### config.mk
export PLATFORM = ihp-sg13g2
export DESIGN_NAME = reservation_station
export DESIGN_NICKNAME = d
export VERILOG_FILES = /design/src/rtl/reservation_station_pkg.sv /design/src/rtl/reservation_station_entry.sv /design/src/rtl/reservation_station.sv
export SDC_FILE = /design/constraint.sdc
export NUM_CORES = 2
export LEC_CHECK = 0
export BUFFER_PORTS_ARGS = -buffer_cell sg13g2_buf_2
export CELL_PAD_IN_SITES_DETAIL_PLACEMENT = 0
export CELL_PAD_IN_SITES_GLOBAL_PLACEMENT = 1
export CORE_ASPECT_RATIO = 0.5
export CORE_MARGIN = 22
export CORE_UTILIZATION = 30
export DETAILED_ROUTE_END_ITERATION = 10
export HOLD_SLACK_MARGIN = 0.12
export PLACE_DENSITY = 0.53
export SLEW_MARGIN = 10
export SYNTH_ARGS = -nofsm -noshare
export SYNTH_HDL_FRONTEND = slang
export SYNTH_SLANG_ARGS = --single-unit
### constraint.sdc
create_clock -name clock -period 3.6 [get_ports clock]
set_input_delay 0.72 -clock clock [delete_from_list [all_inputs] [get_ports clock]]
set_output_delay 0.72 -clock clock [all_outputs]
set_load 0.01 [all_outputs]
### src/rtl/reservation_station_pkg.sv
// Shared types and sizes for the reservation station and its neighbours.
package reservation_station_pkg;

    localparam int unsigned RS_LEN    = 8;
    localparam int unsigned ROB_LEN   = 4;   // ROB tag width; tag 0 = value in register file
    localparam int unsigned XLEN      = 32;
    localparam int unsigned REG_IDX_W = 5;

    typedef struct packed {
        logic [XLEN-1:0]      inst;
        logic [XLEN-1:0]      rs1_value;
        logic [XLEN-1:0]      rs2_value;
        logic [REG_IDX_W-1:0] dest_reg_idx;
        logic                 valid;
    } id_packet_t;

    typedef struct packed {
        logic [ROB_LEN-1:0] rs1_tag;
        logic [ROB_LEN-1:0] rs2_tag;
        logic               rs1_ready;
        logic               rs2_ready;
    } mt2rs_packet_t;

    typedef struct packed {
        logic [ROB_LEN-1:0] rob_entry;
        logic [XLEN-1:0]    rs1_value;
        logic [XLEN-1:0]    rs2_value;
    } rob2rs_packet_t;

    typedef struct packed {
        logic [ROB_LEN-1:0] reg_tag;
        logic [XLEN-1:0]    reg_value;
    } cdb_packet_t;

    typedef struct packed {
        logic [ROB_LEN-1:0] rob_entry;
    } rs2rob_packet_t;

    typedef struct packed {
        logic [REG_IDX_W-1:0] dest_reg_idx;
        logic [ROB_LEN-1:0]   dest_reg_tag;
    } rs2mt_packet_t;

    typedef struct packed {
        logic [XLEN-1:0]      inst;
        logic [XLEN-1:0]      rs1_value;
        logic [XLEN-1:0]      rs2_value;
        logic [ROB_LEN-1:0]   rob_entry;
        logic [REG_IDX_W-1:0] dest_reg_idx;
        logic                 valid;
    } is_packet_t;

    typedef struct packed {
        logic [ROB_LEN-1:0] tag;
        logic               ready;
        logic [XLEN-1:0]    value;
    } operand_t;

    // Isolate the lowest set bit; zero in gives zero out.
    function automatic logic [RS_LEN-1:0] lowest_one(input logic [RS_LEN-1:0] req);
        return req & (~req + {{(RS_LEN-1){1'b0}}, 1'b1});
    endfunction

    // Resolve one source operand at dispatch, forwarding a same-cycle CDB broadcast.
    function automatic operand_t capture_operand(input logic [ROB_LEN-1:0] tag,
                                                 input logic               mt_ready,
                                                 input logic [XLEN-1:0]    id_value,
                                                 input logic [XLEN-1:0]    rob_value,
                                                 input cdb_packet_t        cdb);
        operand_t op;
        op.tag = tag;
        if (tag == '0) begin
            op.ready = 1'b1;
            op.value = id_value;
        end else if (mt_ready) begin
            op.ready = 1'b1;
            op.value = rob_value;
        end else if (cdb.reg_tag == tag) begin
            op.ready = 1'b1;
            op.value = cdb.reg_value;
        end else begin
            op.ready = 1'b0;
            op.value = '0;
        end
        return op;
    endfunction

endpackage

### src/rtl/reservation_station_entry.sv
// One reservation station slot: holds an instruction until its operands arrive
// and it is explicitly freed by execution.
import reservation_station_pkg::*;

module rs_entry (
    input  logic           clock,
    input  logic           reset,
    input  logic           enable,
    input  logic           clear,
    input  id_packet_t     id_packet_in,
    input  mt2rs_packet_t  mt2rs_packet_in,
    input  rob2rs_packet_t rob2rs_packet_in,
    input  cdb_packet_t    cdb_packet_in,
    output logic           busy,
    output logic           ready,
    output is_packet_t     entry_packet
);

    logic                 busy_q;
    logic [XLEN-1:0]      inst_q;
    logic [REG_IDX_W-1:0] dest_q;
    logic [ROB_LEN-1:0]   rob_q;
    operand_t             op1_q, op2_q;
    operand_t             op1_new, op2_new;
    logic                 cdb_live;

    assign cdb_live = (cdb_packet_in.reg_tag != '0);

    // Operand values as they would be captured if this entry allocates now.
    always_comb begin
        op1_new = capture_operand(mt2rs_packet_in.rs1_tag, mt2rs_packet_in.rs1_ready,
                                  id_packet_in.rs1_value, rob2rs_packet_in.rs1_value,
                                  cdb_packet_in);
        op2_new = capture_operand(mt2rs_packet_in.rs2_tag, mt2rs_packet_in.rs2_ready,
                                  id_packet_in.rs2_value, rob2rs_packet_in.rs2_value,
                                  cdb_packet_in);
    end

    // Entry state: clear beats allocation, allocation beats CDB wakeup.
    always_ff @(posedge clock) begin
        if (reset) begin
            busy_q <= 1'b0;
            inst_q <= '0;
            dest_q <= '0;
            rob_q  <= '0;
            op1_q  <= '0;
            op2_q  <= '0;
        end else if (clear) begin
            busy_q      <= 1'b0;
            op1_q.ready <= 1'b0;
            op2_q.ready <= 1'b0;
        end else if (enable) begin
            busy_q <= 1'b1;
            inst_q <= id_packet_in.inst;
            dest_q <= id_packet_in.dest_reg_idx;
            rob_q  <= rob2rs_packet_in.rob_entry;
            op1_q  <= op1_new;
            op2_q  <= op2_new;
        end else if (busy_q && cdb_live) begin
            if (!op1_q.ready && op1_q.tag == cdb_packet_in.reg_tag) begin
                op1_q.ready <= 1'b1;
                op1_q.value <= cdb_packet_in.reg_value;
            end
            if (!op2_q.ready && op2_q.tag == cdb_packet_in.reg_tag) begin
                op2_q.ready <= 1'b1;
                op2_q.value <= cdb_packet_in.reg_value;
            end
        end
    end

    // Present the held instruction; valid marks it as issuable.
    always_comb begin
        busy                      = busy_q;
        ready                     = busy_q & op1_q.ready & op2_q.ready;
        entry_packet.inst         = inst_q;
        entry_packet.rs1_value    = op1_q.value;
        entry_packet.rs2_value    = op2_q.value;
        entry_packet.rob_entry    = rob_q;
        entry_packet.dest_reg_idx = dest_q;
        entry_packet.valid        = ready;
    end

endmodule

### src/rtl/reservation_station.sv
// Unified reservation station: allocates one entry per cycle from dispatch,
// wakes operands off the CDB and offers the lowest ready entry for issue.
import reservation_station_pkg::*;

module reservation_station (
    input  logic              clock,
    input  logic              reset,
    input  id_packet_t        id_packet_in,
    input  mt2rs_packet_t     mt2rs_packet_in,
    input  rob2rs_packet_t    rob2rs_packet_in,
    input  cdb_packet_t       cdb_packet_in,
    input  logic [RS_LEN-1:0] rs_entry_clear_in,
    output rs2rob_packet_t    rs2rob_packet_out,
    output rs2mt_packet_t     rs2mt_packet_out,
    output is_packet_t        is_packet_out,
    output logic [RS_LEN-1:0] rs_entry_clear_out,
    output logic              valid
);

    logic [RS_LEN-1:0] rs_entry_busy;
    logic [RS_LEN-1:0] rs_entry_ready;
    logic [RS_LEN-1:0] rs_entry_enable;
    logic [RS_LEN-1:0] issue_sel;
    is_packet_t        entry_packets [RS_LEN];
    logic [XLEN-1:0]   last_inst_q;

    // Lowest free entry takes the dispatched instruction.
    always_comb begin
        rs_entry_enable = id_packet_in.valid ? lowest_one(~rs_entry_busy) : '0;
    end

    for (genvar i = 0; i < RS_LEN; i++) begin : g_entry
        rs_entry u_entry (
            .clock           (clock),
            .reset           (reset),
            .enable          (rs_entry_enable[i]),
            .clear           (rs_entry_clear_in[i]),
            .id_packet_in    (id_packet_in),
            .mt2rs_packet_in (mt2rs_packet_in),
            .rob2rs_packet_in(rob2rs_packet_in),
            .cdb_packet_in   (cdb_packet_in),
            .busy            (rs_entry_busy[i]),
            .ready           (rs_entry_ready[i]),
            .entry_packet    (entry_packets[i])
        );
    end

    // Remember the last allocation for the map table and the idle issue packet.
    always_ff @(posedge clock) begin
        if (reset) begin
            rs2mt_packet_out <= '0;
            last_inst_q      <= '0;
        end else if (|rs_entry_enable) begin
            rs2mt_packet_out.dest_reg_idx <= id_packet_in.dest_reg_idx;
            rs2mt_packet_out.dest_reg_tag <= rob2rs_packet_in.rob_entry;
            last_inst_q                   <= id_packet_in.inst;
        end
    end

    // Issue the lowest-index ready entry; otherwise show the last allocated inst, invalid.
    always_comb begin
        issue_sel          = lowest_one(rs_entry_ready);
        rs_entry_clear_out = issue_sel;
        is_packet_out      = '0;
        is_packet_out.inst = last_inst_q;
        rs2rob_packet_out  = '0;
        for (int i = 0; i < RS_LEN; i++) begin
            if (issue_sel[i]) begin
                is_packet_out               = entry_packets[i];
                rs2rob_packet_out.rob_entry = entry_packets[i].rob_entry;
            end
        end
        valid = |(~rs_entry_busy);
    end

endmodule

* Word-level counts from Yosys, hierarchy flattened
Cells that the tools add are included.
Cells by class: add/subtract/negate cells 2, eq/ne operators 18, mux-type cells 71, bitwise operators 29, reductions and logical operators 117
Operators with widths (count):
- 33-bit two-way mux | 54
- 106-bit two-way mux | 8
- 4-bit == test | 18
- 2-bit AND reduction | 24
- 3-bit AND reduction | 16
- 2-bit nonzero test | 24
- 4-bit two-way mux | 8
- 1-bit logical AND | 24
- 8-bit NOT | 3
- 8-bit by 1-bit adder with 8-bit output (second input constant) | 2
- 1-bit AND | 16
- 8-bit AND | 2
- 1-bit zero test | 16
- 2-bit OR reduction | 8
- 8-bit OR reduction | 2
- 4-bit zero test | 2
- 8-bit two-way mux | 1
- 1-bit NOT | 8
- 4-bit nonzero test | 1
Word-level totals: register bits 969, input port bits 226, output and inout bits 128, word-level logic and storage cells 320

* Longest topological paths before layout
depth in word-level cells 13, depth in mapped cells 13, depth with buffers taken out 6

* Hierarchy
Synthesis repeated with hierarchy kept, for this count alone.
Second synthesis, totals: cells, all modules 9682, area, all modules 129205.7 um^2
Modules (own cells, without submodules):
- rs_entry | instances 8, cells an instance 1022, area each 14051.9 um^2
- reservation_station | instances 1, cells an instance 1506, area each 16790.3 um^2

* Least setup slack after synthesis
Ideal clock, no wire load.
path type register -> output, start register g_entry[0].u_entry.busy_q, end output port rs2rob_packet_out[0] (netlist bit), arrival 1329 ps, setup slack 1551 ps, cell stages (with the launch flop) 14, path buffers 7, path through dfrbpq_1 buf_8 nand3_1 buf_8 nand4_1 buf_8 or2_1 buf_8 inv_4 buf_16 buf_4 a22oi_1 nand4_1 buf_1
RTL lines:
- start, declared | line reservation_station_entry.sv:19 | logic busy_q;
- start signal, assigned | line reservation_station_entry.sv:42 | busy_q <= 1'b0;
- start signal, assigned | line reservation_station_entry.sv:49 | busy_q <= 1'b0;
- start signal, assigned | line reservation_station_entry.sv:53 | busy_q <= 1'b1;
- end, declared | line reservation_station.sv:13 | output rs2rob_packet_t rs2rob_packet_out,

==> impl_metrics.toml <==
[outcome]
outcome = "completed"

[power_and_ir_drop]
p_sw_share_pct = 17.5
power_switching_w = 0.00465
p_int_w = 0.0220
power_frac_comb_pct = 4.5
leakage_nw = 14300
ir_worst_vdd_mv = 12.5
seq_power_share_pct = 55.5
power.share.clock_pct = 40.0
powerDensity_nw_per_um2 = 223

[routing]
metal2Wirelength_um = 160000
avgRoutedWirePerCell_um = 38.9
antenna_left = 0
via_per_inst = 6.17
drc = 0
drt_first_iter_violations = 2639
drt-pass1-iter-count = 5
wl_metal3_um = 161000
dr_wl_metal4_um = 5810
wirelength_um = 327000
vias = 51900

[setup_path]
critPathArrivalTime_ps = 2530
cp-start-kind = "flip-flop"
crit_type = "reg -> out"
worstPathRequired_ps = 2880
reg2regPathDepth = 8
setup.worst_path.end_class = "output pin"
path_max_fanout = 8
timing.rr.start = "g_entry[1].u_entry.busy$_SDFFE_PP0P_"
r2r_slack_ps = 1060
r2r_end = "g_entry[7].u_entry.inst_q[19]$_SDFFE_PP0P_"

[floorplanning]
core_area_um2 = 342000
initial_core_util_pct = 30.3
ios = 354
taps = 0
die_area_um2 = 402000
std_cell_rows = 109
die_w_um = 875
die_h_um = 459

[hold_path]
min_path_cells = 2
min_path_type = "reg -> reg"
min_to = "g_entry[7].u_entry.inst_q[20]$_SDFFE_PP0P_"
min_from = "g_entry[7].u_entry.inst_q[20]$_SDFFE_PP0P_"

[clock_network]
insertion_delay_ps = 400
clockBufferDepth = 4
cts_tree = "done"
root_buffer = "buf_16"
numCtsBuffers = 163
cts-htree-levels = 5
clock_sinks = 969
clkTransAtPathRegs_ps = 30
holdBufCountCts = 0

[synthesis]
ys_seq_area_share_pct = 45.8
synth.distinct_cells = 40
synth_warnings = 1
synth_area_leaders = "dfrbpq_1 (46%), nand2_1 (9.5%), a221oi_1 (9.0%), a21oi_1 (7.5%), buf_8 (3.2%)"
syn_inst = 6671
synth_top_area_cell = "dfrbpq_1"
synth_area_um2 = 104000
avgSynthCellArea_um2 = 15.5
synth-main-ff-cell = "dfrbpq_1"
ys_seq_elements = 969
yosysMostFrequentCell = "nand2_1"
ys_top_cells_by_count = "nand2_1 (1362), dfrbpq_1 (969), a21oi_1 (857), a221oi_1 (639), inv_1 (404)"
synth.top_cell.area_share_pct = 45.8

[finish]
seqCellArea_um2 = 47500
fin_nets = 8631
post-route-cell-area_um2 = 119000
post-route-util_pct = 34.9
area_growth_pct = 15.4
drive_gt1_share_pct = 8.63
nFillCells = 22600
multi_input_area_um2 = 42900

[global_routing]
grt_overflow = 0
grt_first_pass_wirelength_um = 464000
grt_max_degree = 9
grt_usage_pct = 10.2
grt_antenna_before_repair = 5
grt_pass1_vias = 54900

[sta]
max_freq_ghz = 0.308
tightest_slew_ps = 853
drv_fanout = 0
report.final.slew_viol_count = 0
rsz0062_at_grt = "false"
slew_headroom_pct = 66.0
tns_ps = 0
finalSetupViolations = 0
min_period_ps = 3250
whs_ps = 291
finalHoldViolations = 0
finalClockSkew_ps = 11.4
fin_crit_sh_pct = 90.3

[placement]
placement.io_buffers = 353
dp_hpwl_um = 259000
gp_congestion = 0.473
placed_cell_area_um2 = 112000

[job]
cap_viol_max_count = 0
## sequential cells by signal, indices dropped and copies added, names as in the netlist
signal / count
g_entry.u_entry.op1_q: 40
g_entry.u_entry.entry_packet: 512
g_entry.u_entry.busy: 8
rs2mt_packet_out: 9
g_entry.u_entry.dest_q: 40
g_entry.u_entry.inst_q: 256
g_entry.u_entry.op2_q: 40
g_entry.u_entry.rob_q: 32
last_inst_q: 32
## what timing repair did
action | in CTS | in global routing
setup buffers | 2 | 2
pin swaps | 4 | 3
resized for setup | 5 | 9
setup endpoints to repair | 50 | 40
## layer usage
| layer | GRT usage [%] | share of wire, % | vias to the layer above |
|---|---|---|---|
| Metal1 | - | - | 26500 |
| Metal2 | 22.5 | 49 | 24700 |
| Metal4 | 0.106 | 1.8 | 8 |
| Metal3 | 18.5 | 49 | 720 |
| Metal5 | 0 | 0.028 | - |
## stage by stage
stage | cells | setup slack [ps] | power (W)
after floorplan | 7639 | 1550 | 0.0157
after global placement | 8236 | 368 | 0.0161
after detailed placement | 8236 | 357 | 0.0161
after CTS | 8409 | 44.8 | 0.0267
after global routing | 8411 | 2.01 | 0.0273
final | 8412 | 349 | 0.0266
## final cells by class
class,count,share of cell area [%]
flip-flops and latches,969,39.7
clock buffers,170,6.45
diodes,1,0.00456
multi-input cells,4395,35.9
tie cells,969,5.89
inverters,409,1.88
repair buffers,1498,10.1
clock inverters,1,0.00456
## layout by cell type (no fill, tap or decap), drive strengths merged
master / n
buf: 1668
nand2: 1362
nor2: 311
nand4: 40
antennanp: 1
mux2: 80
a21oi: 867
inv: 410
a22oi: 188
or4: 5
nand3: 151
nand2b: 4
a221oi: 639
and2: 20
nand3b: 81
nor3: 221
xor2: 20
or3: 2
tiehi: 969
and3: 7
xnor2: 52
a21o: 16
nor2b: 98
and4: 27
or2: 30
o21ai: 124
dfrbpq: 969
nor4: 50
## critical path, cell delays in order, from the launching register on
cell and delay [ps]:
dfrbpq_1 210, nand3_1 160, buf_1 270, buf_1 190
buf_1 170, buf_1 220, buf_1 200, nand3_1 80
a21oi_1 80, a221oi_1 170, nand3_1 240, buf_2 150
## how the worst max path moves through the flow
stage                                                   start                                          endpoint  slack [ps]  cells after the start
floorplan                g_entry[0].u_entry.busy$_SDFFE_PP0P_                              rs2rob_packet_out[0]        1550                     13
global route        g_entry[2].u_entry.op2_q[32]$_SDFFE_PP0P_                                 is_packet_out[44]           2                     10
detailed placement                         mt2rs_packet_in[9]  g_entry[2].u_entry.entry_packet[58]$_SDFFE_PP0P_         360                     10
finish              g_entry[1].u_entry.op2_q[32]$_SDFFE_PP0P_                                 is_packet_out[19]         350                     11
CTS                 g_entry[4].u_entry.op2_q[32]$_SDFFE_PP0P_                                 is_packet_out[25]          40                     10
global placement                           mt2rs_packet_in[9]  g_entry[2].u_entry.entry_packet[58]$_SDFFE_PP0P_         370                     10
## power by group through the flow
stage,Clock [W],Sequential [W],Combinational [W]
6_report,0.0106,0.0148,0.00120
3_3_place_gp,0,0.0149,0.00120
5_1_grt,0.0112,0.0148,0.00135
2_1_floorplan,0,0.0149,0.000779
3_5_place_dp,0,0.0149,0.00119
4_1_cts,0.0107,0.0148,0.00120
## logic make-up after synthesis
group | Yosys count | synth area share, %
flops | 969 | 45.8
xor+xnor | 72 | 1.01
simple gates | 2409 | 19.2
mux | 80 | 1.40
buf+inv | 1306 | 12.7
compound gates | 1834 | 19.9
other cells | 1 | 0.00701
No activity file was read; power rests on OpenSTA's default activity.
